## src/rtl/mac_diff_pkg.sv

```systemverilog
// Shared types and width helpers for the ROM-fed multiply/accumulate difference engine.
package mac_diff_pkg;

    typedef enum logic [2:0] {
        IDLE  = 3'd0,
        FETCH = 3'd1,
        MUL   = 3'd2,
        ACC   = 3'd3,
        FINAL = 3'd4
    } state_t;

    // Lossless accumulator width: full product plus headroom for ITERS additions and sign.
    function automatic int acc_width(input int data_w, input int iters);
        return 2 * data_w + $clog2(iters) + 1;
    endfunction

    function automatic int res_width(input int data_w, input int iters, input int lanes);
        return acc_width(data_w, iters) + $clog2(lanes);
    endfunction

endpackage

```

## src/rtl/mac_lane_acc.sv

```systemverilog
// One multiply lane: a registered product and a running accumulator, both mode-aware
// so unsigned operands never get misread as negative once widened.
module mac_lane_acc #(
    parameter int DATA_W = 4,
    parameter int ACC_W  = 11
) (
    input  logic              clk,
    input  logic              rst,
    input  logic              clear,
    input  logic              load_p,
    input  logic              load_s,
    input  logic              signed_mode,
    input  logic [DATA_W-1:0] x,
    input  logic [DATA_W-1:0] y,
    output logic [ACC_W-1:0]  s
);

    localparam int P_W = 2 * DATA_W;

    logic [P_W-1:0]   x_ext_s;
    logic [P_W-1:0]   y_ext_s;
    logic [P_W-1:0]   prod_s;
    logic [ACC_W-1:0] p_ext_s;
    logic [P_W-1:0]   p_r;
    logic [ACC_W-1:0] acc_r;

    // Widen operands to product width; the truncated product is then exact in either mode.
    always_comb begin
        if (signed_mode) begin
            x_ext_s = {{DATA_W{x[DATA_W-1]}}, x};
            y_ext_s = {{DATA_W{y[DATA_W-1]}}, y};
            p_ext_s = {{(ACC_W-P_W){p_r[P_W-1]}}, p_r};
        end else begin
            x_ext_s = {{DATA_W{1'b0}}, x};
            y_ext_s = {{DATA_W{1'b0}}, y};
            p_ext_s = {{(ACC_W-P_W){1'b0}}, p_r};
        end
        prod_s = x_ext_s * y_ext_s;
    end

    // Product and accumulator registers.
    always_ff @(posedge clk or posedge rst) begin
        if (rst) begin
            p_r   <= '0;
            acc_r <= '0;
        end else if (clear) begin
            p_r   <= '0;
            acc_r <= '0;
        end else begin
            if (load_p) begin
                p_r <= prod_s;
            end
            if (load_s) begin
                acc_r <= acc_r + p_ext_s;
            end
        end
    end

    assign s = acc_r;

endmodule

```

## src/rtl/mac_diff_engine.sv

```systemverilog
// Controller and address counter for the multiply/accumulate difference engine;
// lanes are multiplied one per cycle and accumulated together once per fetched word.
module mac_diff_engine
    import mac_diff_pkg::*;
#(
    parameter int DATA_W    = 4,
    parameter int LANES     = 4,
    parameter int ITERS     = 4,
    parameter int ADDR_W    = 4,
    parameter int ADDR_STEP = 4
) (
    input  logic                                        clk,
    input  logic                                        rst,
    input  logic                                        start,
    input  logic                                        signed_mode,
    input  logic [ADDR_W-1:0]                           base_addr,
    output logic [ADDR_W-1:0]                           rom_addr,
    input  logic [2*LANES*DATA_W-1:0]                   rom_data,
    output logic                                        busy,
    output logic                                        done,
    output logic [res_width(DATA_W, ITERS, LANES)-1:0]  result
);

    localparam int WORD_W  = 2 * LANES * DATA_W;
    localparam int ACC_W   = acc_width(DATA_W, ITERS);
    localparam int RES_W   = res_width(DATA_W, ITERS, LANES);
    localparam int LANE_CW = $clog2(LANES);
    localparam int ITER_CW = (ITERS > 1) ? $clog2(ITERS) : 1;

    state_t               state_r;
    logic                 sign_r;
    logic [LANE_CW-1:0]   lane_r;
    logic [ITER_CW-1:0]   iter_r;
    logic [WORD_W-1:0]    word_r;
    logic                 clear_s;
    logic                 load_s_s;
    logic [ACC_W-1:0]     acc_s [LANES];
    logic [RES_W-1:0]     diff_sum_s;

    assign clear_s  = (state_r == IDLE) && start;
    assign load_s_s = (state_r == ACC);

    // Alternating-sign reduction over lane pairs, all at result width.
    always_comb begin
        diff_sum_s = '0;
        for (int k = 0; k < LANES / 2; k++) begin
            diff_sum_s = diff_sum_s
                       + {{(RES_W-ACC_W){acc_s[2*k][ACC_W-1]}}, acc_s[2*k]}
                       - {{(RES_W-ACC_W){acc_s[2*k+1][ACC_W-1]}}, acc_s[2*k+1]};
        end
    end

    for (genvar i = 0; i < LANES; i++) begin : g_lane
        mac_lane_acc #(
            .DATA_W (DATA_W),
            .ACC_W  (ACC_W)
        ) u_lane (
            .clk         (clk),
            .rst         (rst),
            .clear       (clear_s),
            .load_p      ((state_r == MUL) && (lane_r == LANE_CW'(i))),
            .load_s      (load_s_s),
            .signed_mode (sign_r),
            .x           (word_r[i*DATA_W +: DATA_W]),
            .y           (word_r[(LANES+i)*DATA_W +: DATA_W]),
            .s           (acc_s[i])
        );
    end

    // Run sequencing, address counter and registered handshake outputs.
    always_ff @(posedge clk or posedge rst) begin
        if (rst) begin
            state_r  <= IDLE;
            sign_r   <= 1'b0;
            lane_r   <= '0;
            iter_r   <= '0;
            word_r   <= '0;
            rom_addr <= '0;
            busy     <= 1'b0;
            done     <= 1'b0;
            result   <= '0;
        end else begin
            done <= 1'b0;
            case (state_r)
                IDLE: begin
                    if (start) begin
                        rom_addr <= base_addr;
                        sign_r   <= signed_mode;
                        iter_r   <= '0;
                        lane_r   <= '0;
                        busy     <= 1'b1;
                        state_r  <= FETCH;
                    end
                end
                FETCH: begin
                    word_r   <= rom_data;
                    rom_addr <= rom_addr + ADDR_W'(ADDR_STEP);
                    lane_r   <= '0;
                    state_r  <= MUL;
                end
                MUL: begin
                    if (lane_r == LANE_CW'(LANES - 1)) begin
                        state_r <= ACC;
                    end else begin
                        lane_r <= lane_r + LANE_CW'(1);
                    end
                end
                ACC: begin
                    if (iter_r == ITER_CW'(ITERS - 1)) begin
                        state_r <= FINAL;
                    end else begin
                        iter_r  <= iter_r + ITER_CW'(1);
                        state_r <= FETCH;
                    end
                end
                FINAL: begin
                    result  <= diff_sum_s;
                    done    <= 1'b1;
                    busy    <= 1'b0;
                    state_r <= IDLE;
                end
                default: begin
                    busy    <= 1'b0;
                    state_r <= IDLE;
                end
            endcase
        end
    end

endmodule

```

## config.mk

```make
export PLATFORM = asap7
export DESIGN_NAME = mac_diff_engine
export DESIGN_NICKNAME = d
export VERILOG_FILES = /design/src/rtl/mac_diff_pkg.sv /design/src/rtl/mac_lane_acc.sv /design/src/rtl/mac_diff_engine.sv
export SDC_FILE = /design/constraint.sdc
export NUM_CORES = 1
export LEC_CHECK = 0
export ABC_CLOCK_PERIOD_IN_PS = 830
export BUFFER_PORTS_ARGS = -buffer_cell BUFx2_ASAP7_75t_R
export CORE_AREA = 1.2 1.2 20.9 21.1
export CORNER = TC
export CTS_BUF_LIST = BUFx16f_ASAP7_75t_R
export DETAILED_ROUTE_END_ITERATION = 10
export DIE_AREA = 0 0 22.1 22.3
export PLACE_DENSITY = 0.72
export SYNTH_ARGS = -nofsm -noshare
export SYNTH_HDL_FRONTEND = slang
export SYNTH_SLANG_ARGS = --single-unit
```

## constraint.sdc

```tcl
# times in ps, capacitances in fF
create_clock -name clk -period 830 [get_ports clk]
set_input_delay 83 -clock clk [delete_from_list [all_inputs] [get_ports clk]]
set_output_delay 83 -clock clk [all_outputs]
set_load 3 [all_outputs]
```

# After elaboration in Yosys (flattened, before gate mapping)
# Cells that the tools add are included.
# op_classes
n_reduce_logical	22
n_mul	4
n_bitwise	1
n_eq_ne	12
n_mux	42
add_sub_neg	10
# op_table
cell	count
2-to-1 mux 11 bit	12
2-to-1 mux 8 bit	16
adder 11 bit	4
multiplier 8 x 8 -> 8 bit	4
nonzero test 2 bit	7
adder 12 x 11 -> 13 bit	1
subtractor 13 bit	1
case mux 3 bit (4 select lines)	1
subtractor 11 x 11 -> 12 bit	1
2-to-1 mux 3 bit	3
case mux 4 bit (2 select lines)	1
AND reduction 2 bit	4
== test 2 bit (second input constant)	3
== test 3 x 2 -> 1 bit (second input constant)	2
2-to-1 mux 2 bit	3
!= test 2 bit (second input constant)	3
case mux 2 bit (3 select lines)	1
AND reduction 3 bit	2
logical AND 1 bit	5
adder 2 x 1 -> 2 bit (second input constant)	2
adder 4 x 3 -> 4 bit (second input constant)	1
2-to-1 mux 4 bit	1
case mux 2 bit (2 select lines)	1
== test 3 x 1 -> 1 bit (second input constant)	1
other kinds (10)	11
# word_totals
reg_bits	135
wordCells	108
out_inout_bits	19

# Depth between registers and ports, before layout
# Gate-level depths: netlist of the first run.
# depth
word_depth	4
ltp_mapped	17
depth_no_buf	14

# Hierarchy
# From an unflattened synthesis of the first run, not the netlist that was laid out.
# unflattened
cells_unflattened	1387
hier_area_um2	175.135
# by_module_without_submodules
mod	seq_area_each_um2	area_each_um2	cells_each	n_inst
mac_lane_acc (g_lane[0].u_lane ...)	7.203	29.393	238	3
mac_diff_engine	22.366	57.124	434	1
mac_lane_acc (g_lane[3].u_lane)	7.203	29.831	239	1

# Worst setup path after synthesis of the first run
# No wires, ideal clock.
# synth_path
kind	reg2reg
startpoint	register sign_r
endpoint	register g_lane[3].u_lane.p_r[7]
setup_slack_ps	171.5
period_less_slack_ps	658.5
arrival_ps	639.4
path_stages_with_launch	18
cell_sequence	DFFASRHQNx1 > BUFx3 > BUFx3 > BUFx2 > BUFx2 > OR3x1 > INVx1 > FAx1 > XOR2x2 > FAx1 > FAx1 > INVx1 > MAJx2 > MAJx2 > XNOR2x2 > XNOR2x1 > XNOR2x1 > AO21x1
# synth_via
elab_chain_len	4
# synth_rtl
element	line_no	source
start, declared	mac_diff_engine.sv:31	logic sign_r;
start signal, assigned	mac_diff_engine.sv:88	sign_r <= signed_mode;
2-to-1 mux 8 bit	mac_lane_acc.sv:29	if (signed_mode) begin
multiplier 8 x 8 -> 8 bit (*)	mac_lane_acc.sv:38	prod_s = x_ext_s * y_ext_s;
2-to-1 mux 8 bit (*)	mac_lane_acc.sv:50	if (load_p) begin
2-to-1 mux 8 bit (*)	mac_lane_acc.sv:46	end else if (clear) begin
end signal, assigned	mac_lane_acc.sv:51	p_r <= prod_s;
end, declared	mac_lane_acc.sv:24	logic [P_W-1:0] p_r;
# Mark *: on every way between the ends. The rest lies on a longest branch, timed or not. The select of a mux whose other input is x is not followed.
# A chain may end at the register's enable or synchronous reset.

# Final worst setup path of the first run
# Same ends and word-level chain as after synthesis.

==> results of run 1 <==
## routing by layer
metal  vias up  global-route usage  share of wire
M1        4217                   -              -
M2        6473               0.190           0.40
M3         544               0.156           0.51
M4          34              0.0182          0.083
M5           0              0.0127          0.011
M6           0                   0              0
M7           -                   0              0
## cell families (layout without fill, tap and decap cells)
family / count (synthesis) / after routing / share of synthesized area
DFF: 135 / 135 / 0.297
and+or+nand+nor: 343 / 343 / 0.178
xor gates and xnor gates: 139 / 139 / 0.131
adders and majority gates: 116 / 116 / 0.121
buffers and inverters: 267 / 285 / 0.0842
AOI/OAI and AO/OA: 299 / 299 / 0.188
other: 1 / 135 / 0.000254
## how the worst max path moves through the flow
stage	to	start	slack (ps)
3_5_place_dp	g_lane[3].u_lane.p_r[7]	sign_r	180
6_report	g_lane[3].u_lane.p_r[7]	sign_r	176
4_1_cts	g_lane[3].u_lane.p_r[7]	sign_r	177
3_3_place_gp	g_lane[3].u_lane.p_r[7]	sign_r	191
2_1_floorplan	g_lane[3].u_lane.p_r[7]	sign_r	172
5_1_grt	g_lane[3].u_lane.p_r[7]	sign_r	151
## sequential cells by signal (all words and copies together), names as in the netlist
| signal | cells |
|---|---|
| g_lane.u_lane.s | 44 |
| lane_r | 2 |
| state_r | 3 |
| done | 1 |
| sign_r | 1 |
| rom_addr | 4 |
| g_lane.u_lane.p_r | 32 |
| iter_r | 2 |
| result | 13 |
| busy | 1 |
| word_r | 32 |
## synthesized netlist by cell type
library cell	count	area share
AND2x2	35	0.018
AND3x1	23	0.012
AND4x1	8	0.0047
AND5x1	4	0.0027
AO21x1	100	0.051
AO21x2	2	0.0012
AO221x1	1	0.00085
AO22x1	6	0.0046
AO32x1	12	0.0081
AOI211x1	6	0.0061
AOI21x1	11	0.0075
AOI221x1	1	0.0012
AOI22x1	3	0.0025
BUFx2	60	0.025
BUFx3	14	0.0071
BUFx4f	4	0.0027
BUFx6f	1	0.00085
DFFASRHQNx1	135	0.30
FAx1	77	0.091
INVx1	184	0.047
INVx2	4	0.0014
MAJx2	39	0.030
NAND2x1	41	0.021
NAND3x1	1	0.00093
NOR2x1	61	0.031
NOR3x1	1	0.00093
OA211x2	16	0.011
OA21x2	77	0.046
OA222x2	2	0.0020
OA22x2	6	0.0051
OA31x2	2	0.0025
OAI21x1	43	0.029
OAI22x1	11	0.0093
OR2x2	53	0.027
OR3x1	100	0.051
OR4x1	14	0.0083
OR5x1	2	0.0014
TIEHIx1	1	0.00025
XNOR2x1	19	0.019
XNOR2x2	89	0.083
XOR2x2	31	0.029
## placed cells by master (no fill, tap or decap), types with 10 or more instances in the layout
cell type / count
AND2x2: 35
AND3x1: 23
AO21x1: 100
AO32x1: 12
AOI21x1: 11
BUFx16f: 17
BUFx2: 58
DFFASRHQNx1: 135
FAx1: 77
INVx1: 183
INVx2: 10
MAJx2: 39
NAND2x1: 41
NOR2x1: 61
OA211x2: 16
OA21x2: 77
OAI21x1: 43
OAI22x1: 11
OR2x2: 53
OR3x1: 100
OR4x1: 14
TIEHIx1: 135
XNOR2x1: 19
XNOR2x2: 89
XOR2x2: 31
## critical path, stage by stage (launching register included)
cell and delay [ps]:
DFFASRHQNx1 98, BUFx6f 45, OR3x1 46, INVx1 19
FAx1 19, INVx1 19, FAx1 67, XOR2x2 47
FAx1 88, MAJx2 52, MAJx2 28, XNOR2x2 30
XNOR2x1 24, XNOR2x1 24, AO21x1 19
## final cells by class
| class | instances | area (um^2) |
|---|---|---|
| fillers | 1946 | 200 |
| repair buffers | 65 | 4.96 |
| clock inverters | 15 | 1.12 |
| tie cells | 135 | 5.90 |
| multi-input cells | 897 | 106 |
| flip-flops and latches | 135 | 51.2 |
| clock buffers | 17 | 5.45 |
| well taps | 146 | 4.26 |
| inverters | 188 | 8.33 |
## metrics by stage
stage               hold slack [ps]  instance area (um^2)   util
floorplan                      55.8                   178      -
global placement               57.3                   181  0.467
finish                         29.4                   188  0.484
CTS                            25.7                   188  0.484
global route                   29.1                   188  0.484
detailed placement             58.0                   181  0.467
==> metrics, run 1 <==
Routed Antenna Nets 0; largest net degree at the start of global routing around 120; crit path launch type register; antenna cells 0; final cell count without fillers between 1500 and 2000; RR Endpoint g_lane[3].u_lane.p_r[7]; vias in the first global route about 11000; status finished clean; crit path max fanout 28; Worst R2R Path Depth 14; Site Rows 73; Sink Count between 100 and 150; Post-CTS Hold Buffers 0; clock buffer depth 2; Layout Area Growth over Synthesis 9.00%; Avg WL per Cell between 1.5 and 2 um; Inserted Clock Buffers 17; arrival time worst endpoint 694 ps; HP Class input pin to async pin; Worst-Margin Slew ~280 ps; Resized cells post-CTS 0; CP endpoint kind register; first-pass GRT wire length 5.13 mm; latest clock arrival within the worst-skew pair between 60 and 70 ps; Ports just under 60; RSZ-0062 raised after global routing false; flops & latches, synth between 100 and 150; Initial DRC Count a little under 300; final period demand of the worst path around 650 ps; Clock Tree Root BUFx16f; die area approximately 500 um^2; Reg2Reg Setup Slack roughly 180 ps; layout net count 1556; Req. time, crit path about 870 ps; R2R Path Start sign_r; core area a little under 400 um^2; Yosys cell types about 40; Clock transition at path regs between 10 and 15 ps; Final period util 0.788; Crit Path Category register to register; Hold Violations, Final 0; GR Overflow Total 0; dpl ws 180 ps; first drt pass iteration count 3; max-cap viol count 0; Post-Syn Area per Cell about 0.13 um^2; Routed M4 length between 200 and 300 um; drt drc 0; Post-Syn Instances 1300; share of cells above drive strength 1 0.313; mapped cell area approximately 170 um^2; Placed Cells 1566; # H-tree levels 4; CTS tree built; postcts setup bufs 0; Initial Utilization 0.444; Die Y ~22 um; YS warnings 1; wl on M2 between 1 and 1.5 mm; M3 WL roughly 1.6 mm; GP Congestion between 0.5 and 0.6; Setup WS post-layout 176 ps; sequential-to-total area share from yosys stat 0.297; DP Wirelength approximately 2.3 mm; f_max about 1.5 GHz; DIE WIDTH about 22 um; PortBufs 58; Slew Limit Fails 0; via count ~11000; vias per std cell around 7.1; TNS Setup 0 ps; Slew Limit Headroom 0.137; Setup violations, final 0; global router's overall resource usage 0.0775; final WL around 3.1 mm; skew final between 8 and 9 ps
Power of run 1 is not shown: default switching activity piles up to over one toggle a cycle in this logic, so the estimate is an artifact.
==> run 2: changes to the inputs <==
- ABC_CLOCK_PERIOD_IN_PS: 830 -> 560
- PLACE_DENSITY: 0.72 -> 0.74
- clock period: 830 -> 560 ps (I/O delays scaled with it)
==> run 2 against run 1 <==
Against the previous run:
- global-route usage grew 0.36 points
- critical endpoint is now g_lane[1].u_lane.p_r[7]
- worst hold slack lost 14 ps
- wire length increased by 5.3%
- clock skew shrank 0.88 ps
- first-iteration DRC count shrank 1.3%
- setup slack lost 180 ps
- register-to-register slack got worse by 180 ps
- largest cell class unchanged
- via count rose by 3.9%
- design area up 3.5%
- clock-buffer cell count did not move
- maximum frequency up 17%
==> metrics, run 2 (synthesized netlist as in run 1, its figures left out) <==
critical path capture point g_lane[1].u_lane.p_r[7] (was g_lane[3].u_lane.p_r[7]); Setup violations, final 0 (unchanged); Req. time, crit path 600 ps (was 870 ps); CTS tree built (unchanged); first drt pass iteration count 4 (was 3); GP Congestion 0.551 (was 0.560); final instance area 194 um^2 (was 188 um^2); RR Endpoint g_lane[1].u_lane.p_r[7] (was g_lane[3].u_lane.p_r[7]); first-pass GRT wire length 5.35 mm (was 5.13 mm); FILL cells 1954 (was 1946); Routed Antenna Nets 0 (unchanged); status finished clean (unchanged); PortBufs 58 (unchanged); final period demand of the worst path 559 ps (was 654 ps); commonest non-fill, non-tap cell in the layout INVx1 (unchanged); Ports 59 (unchanged); Slew Limit Fails 0 (unchanged); Min Hold Slack 15.2 ps (was 29.4 ps); GR Overflow Total 0 (unchanged); Sink Count 135 (unchanged); global router's overall resource usage 0.0811 (was 0.0775); placed instance area 185 um^2 (was 181 um^2); multi-input combinational cell area 106 um^2 (about the same); skew final 7.20 ps (was 8.08 ps); crit path launch type register (unchanged); Reg2Reg Setup Slack 0.6 ps (was 176 ps); Worst-Margin Slew 259 ps (was 276 ps); Layout Area Growth over Synthesis 12.8% (was 9.00%); Clock Tree Root BUFx16f (unchanged); share of cells above drive strength 1 0.344 (was 0.313); Setup WS post-layout 0.646 ps (was 176 ps); final WL 3.24 mm (was 3.08 mm); HP Class input pin to register (was input pin to async pin); RSZ-0062 raised after global routing true (was false); drt drc 0 (unchanged); Crit path depth 15 (was 14); layout net count 1627 (was 1556); Crit Path Category register to register (unchanged); latest clock arrival within the worst-skew pair 63 ps (was 62 ps); Die Y 22.3 um (unchanged); Worst R2R Path Depth 15 (was 14); critical path's top delay family XOR/XNOR gates (was adder cells); antenna cells 0 (unchanged); Post-CTS Hold Buffers 0 (unchanged); via count 11700 (was 11300); max reg flops 44 (unchanged); Avg WL per Cell 1.95 um (was 1.93 um); f_max 1.79 GHz (was 1.53 GHz); Initial Utilization 0.444 (unchanged); Slew Limit Headroom 0.189 (was 0.137); core area 387 um^2 (unchanged); max-cap viol count 0 (unchanged); clock buffer depth 2 (unchanged); CP endpoint kind register (unchanged); most frequent cells in the layout INVx1, DFFASRHQNx1, TIEHIx1 (unchanged); worst path bufs/invs 3 (unchanged); DP Wirelength 2.44 mm (was 2.32 mm); Final period util 0.999 (was 0.788); Clock transition at path regs 11 ps (was 12 ps); # H-tree levels 4 (unchanged); storage element area 51.2 um^2 (unchanged); slowest CP cell DFFASRHQNx1 (unchanged); Hold Violations, Final 0 (unchanged); arrival time worst endpoint 599 ps (was 694 ps); crit path max fanout 8 (was 28); vias per std cell 7.03 (was 7.05); Initial DRC Count 293 (was 297); Max stage delay on crit path 69 ps (was 98 ps); Site Rows 73 (unchanged); DIE WIDTH 22.1 um (unchanged); dpl ws -24.7 ps (was 180 ps); largest net degree at the start of global routing 88 (was 119); Inserted Clock Buffers 17 (unchanged); die area 493 um^2 (unchanged); vias in the first global route 10900 (was 10500); R2R Path Start sign_r (unchanged); critical-path cell list BUFx6f > BUFx12f > OR3x1 > AO21x1 > FAx1 > INVx1 > FAx1 > FAx1 > XOR2x2 > XNOR2x2 > XNOR2x2 > XNOR2x1 > XNOR2x1 > XNOR2x1 > AO21x1 (was BUFx6f > OR3x1 > INVx1 > FAx1 > INVx1 > FAx1 > XOR2x2 > FAx1 > MAJx2 > MAJx2 > XNOR2x2 > XNOR2x1 > XNOR2x1 > AO21x1); crit path from sign_r (unchanged)
## run 2: changes by cell type in the layout (fill, tap and decap cells not counted), sizes merged
cell and change:
BUF +71, INV -3
## run 2: how the worst min path moves through the flow
stage                          start               endpoint  slack [ps]  depth (start not counted)
6_report                rom_data[15]             word_r[15]          15                          3
5_1_grt                 rom_data[15]             word_r[15]          15                          3
4_1_cts                 rom_data[15]             word_r[15]          12                          3
3_5_place_dp   g_lane[0].u_lane.s[2]  g_lane[0].u_lane.s[2]          58                          1
3_3_place_gp   g_lane[2].u_lane.s[2]  g_lane[2].u_lane.s[2]          58                          1
2_1_floorplan  g_lane[0].u_lane.s[2]  g_lane[0].u_lane.s[2]          56                          1
## run 2: final cells by class
type / count / share of cell area
clock buffers: 17 / 0.0281
clock inverters: 12 / 0.00428
inverters: 188 / 0.0432
multi-input cells: 897 / 0.548
flip-flops and latches: 135 / 0.264
well taps: 146 / 0.0219
tie cells: 135 / 0.0304
repair buffers: 136 / 0.0601
## run 2: what timing repair did
action                                  in CTS  in global routing
resized for setup                            0                  5
cloned                                       0                  1
pin swaps                                    5                 24
setup buffers                                5                 18
endpoints found under the setup margin       4                  6
## run 2: worst min-delay path: stages
cell     delay (ps)
BUFx2            15
NOR2x1           11
AOI21x1           8
## run 2: through the flow
| stage | setup TNS (ps) | utilization | cells |
|---|---|---|---|
| 2_1_floorplan | -105 | - | 1434 |
| 3_3_place_gp | -18.8 | 0.478 | 1613 |
| 3_5_place_dp | -64.8 | 0.478 | 1613 |
| 4_1_cts | -2.81 | 0.496 | 1647 |
| 5_1_grt | -53.7 | 0.501 | 1666 |
| 6_report | 0 | 0.501 | 1666 |
## run 2: routing by layer
metal  vias to the layer above  routed length [um]  share of wire  GRT usage
M7                           -                   0              0          0
M2                        6720                1220           0.38      0.192
M4                          38                 274          0.085     0.0186
M6                           0                   0              0          0
M1                        4358                   -              -          -
M5                           0                  34          0.010     0.0129
M3                         595                1710           0.53      0.170
Power of run 2 is left out for the same reason.
==> run 3: changes to the inputs <==
- ABC_CLOCK_PERIOD_IN_PS: 560 -> 520
- PLACE_DENSITY: 0.74 -> 0.72
- REMOVE_ABC_BUFFERS: unset -> 1
- clock period: 560 -> 520 ps (I/O delays scaled with it)
==> run 3 against run 2 <==
Against the previous run:
- the flow now finishes with violations (setup timing)
- design area rose by 2.8%
- clock skew rose by 7.0 ps
- utilization rose by 1.4 points
- die area did not move
- worst hold slack got worse by 4.5 ps
- via count rose by 2.6%
- sequential cell count did not move
==> metrics, run 3 (synthesized netlist as in run 1, its figures left out) <==
status finished with violations (was finished clean); failing checks setup timing; M3 WL 1.78 mm (was 1.71 mm); Final period util 1.07 (was 0.999); Initial Utilization 0.444 (unchanged); largest net degree at the start of global routing 85 (was 88); latest clock arrival within the worst-skew pair 68 ps (was 63 ps); multi-input combinational cell area 106 um^2 (about the same); Die Y 22.3 um (unchanged); core area 387 um^2 (unchanged); DP Wirelength 2.51 mm (was 2.44 mm); Inserted Clock Buffers 17 (unchanged); layout net count 1683 (was 1627); f_max 1.80 GHz (was 1.79 GHz); GP Congestion 0.554 (was 0.551); # H-tree levels 4 (unchanged); Setup violations, final 8 (was 0); Setup WS post-layout -34.1 ps (was 0.646 ps); max reg flops 44 (unchanged); skew final 14.2 ps (was 7.20 ps); Worst-Margin Slew 253 ps (was 259 ps); DIE WIDTH 22.1 um (unchanged); arrival time worst endpoint 596 ps (was 599 ps); max-cap viol count 0 (unchanged); CP endpoint kind register (unchanged); final period demand of the worst path 554 ps (was 559 ps); first-pass GRT wire length 5.44 mm (was 5.35 mm); TNS Setup -121 ps (was 0 ps); Req. time, crit path 562 ps (was 600 ps); Clock transition at path regs 12 ps (was 11 ps); CTS tree built (unchanged); die area 493 um^2 (unchanged); Clock Tree Root BUFx16f (unchanged); final WL 3.33 mm (was 3.24 mm); vias in the first global route 11300 (was 10900); Hold Violations, Final 0 (unchanged); Ports 59 (unchanged); clock buffer depth 2 (unchanged); Routed M4 length 300 um (was 274 um); drt drc 0 (unchanged); Layout Area Growth over Synthesis 15.9% (was 12.8%); PortBufs 58 (unchanged); via count 12000 (was 11700); Avg WL per Cell 1.93 um (was 1.95 um); storage element area 51.2 um^2 (unchanged); global router's overall resource usage 0.0833 (was 0.0811); Sink Count 135 (unchanged); vias per std cell 6.97 (was 7.03); HP Class input pin to register (unchanged); crit path launch type register (unchanged); Slew Limit Headroom 0.210 (was 0.189); wl on M2 1.20 mm (was 1.22 mm); FILL cells 1927 (was 1954); Routed Antenna Nets 0 (unchanged); commonest non-fill, non-tap cell in the layout INVx1 (unchanged); Crit Path Category register to register (unchanged); most frequent cells in the layout INVx1, DFFASRHQNx1, TIEHIx1 (unchanged); GR Overflow Total 0 (unchanged); Initial DRC Count 262 (was 293); share of cells above drive strength 1 0.370 (was 0.344); Slew Limit Fails 0 (unchanged); Site Rows 73 (unchanged); RSZ-0062 raised after global routing true (unchanged); crit path max fanout 6 (was 8); first drt pass iteration count 4 (unchanged); antenna cells 0 (unchanged)
## run 3: cell types whose count changed in the layout (fill, tap and decap cells not counted), moves of 2 or more
cell / change
BUFx3: +52
BUFx6f: +6
INVx1: -4
INVx3: +3
INVx6: +3
BUFx12f: -2
## run 3: final timing paths
| kind | startpoint | end | slack [ps] | cells past startpoint |
|---|---|---|---|---|
| worst min-delay path | rom_data[11] | word_r[11] | 11 | 2 |
| min in group asynchronous | rst | g_lane[2].u_lane.p_r[5] | 22 | 2 |
| max in group asynchronous | rst | g_lane[0].u_lane.s[10] | 372 | 3 |
| worst min register to register | g_lane[2].u_lane.s[2] | g_lane[2].u_lane.s[2] | 59 | 1 |
| worst max-delay path | sign_r | g_lane[0].u_lane.p_r[7] | -34 | 16 |
| worst max register to register | sign_r | g_lane[0].u_lane.p_r[7] | -34 | 16 |
## run 3: repair_timing
action / CTS / global route
setup endpoints to repair: 8 / 11
hold endpoints to repair: 1 / 0
hold buffers: 1 / 0
setup buffers: 16 / 9
pin swaps: 19 / 12
resized for setup: 3 / 8
cloned: 0 / 1
## run 3: final cells by class
cell class / count / area share
Inverter: 188 / 0.0421
Tie cell: 135 / 0.0296
Tap cell: 146 / 0.0213
Clock inverter: 15 / 0.00651
Clock buffer: 17 / 0.0273
Timing Repair Buffer: 192 / 0.0833
Multi-Input combinational cell: 897 / 0.533
Sequential cell: 135 / 0.257
## run 3: per-layer routing
metal | track usage | vias up | part of all wire
M5 | 0.0136 | 0 | 0.015
M3 | 0.178 | 676 | 0.54
M1 | - | 4471 | -
M2 | 0.192 | 6807 | 0.36
M7 | 0 | - | 0
M6 | 0 | 0 | 0
M4 | 0.0198 | 61 | 0.090
## run 3: through the flow
step / std cells / setup WS, ps / hold WS (ps) / cell area (um^2) / util
after floorplan: 1355 / -152 / 55.8 / 172 / -
final: 1725 / -34.1 / 10.7 / 199 / 0.515
after global routing: 1725 / -46.7 / 7.41 / 199 / 0.515
after global placement: 1667 / -30.3 / 57.6 / 190 / 0.491
after CTS: 1716 / -34.2 / 1.29 / 198 / 0.512
after detailed placement: 1667 / -37.3 / 58.7 / 190 / 0.491
## run 3: critical path: stages, from the launching register on
cell and delay, ps:
DFFASRHQNx1 62, BUFx3 26, BUFx6f 21, OR2x2 24, XNOR2x2 37, NAND2x1 12, XNOR2x2 38, XNOR2x2 32
XNOR2x2 38, FAx1 53, BUFx3 26, MAJx2 30, MAJx2 28, XOR2x2 33, XNOR2x2 36, XNOR2x1 12
OA21x2 22
Power of run 3 is left out for the same reason.
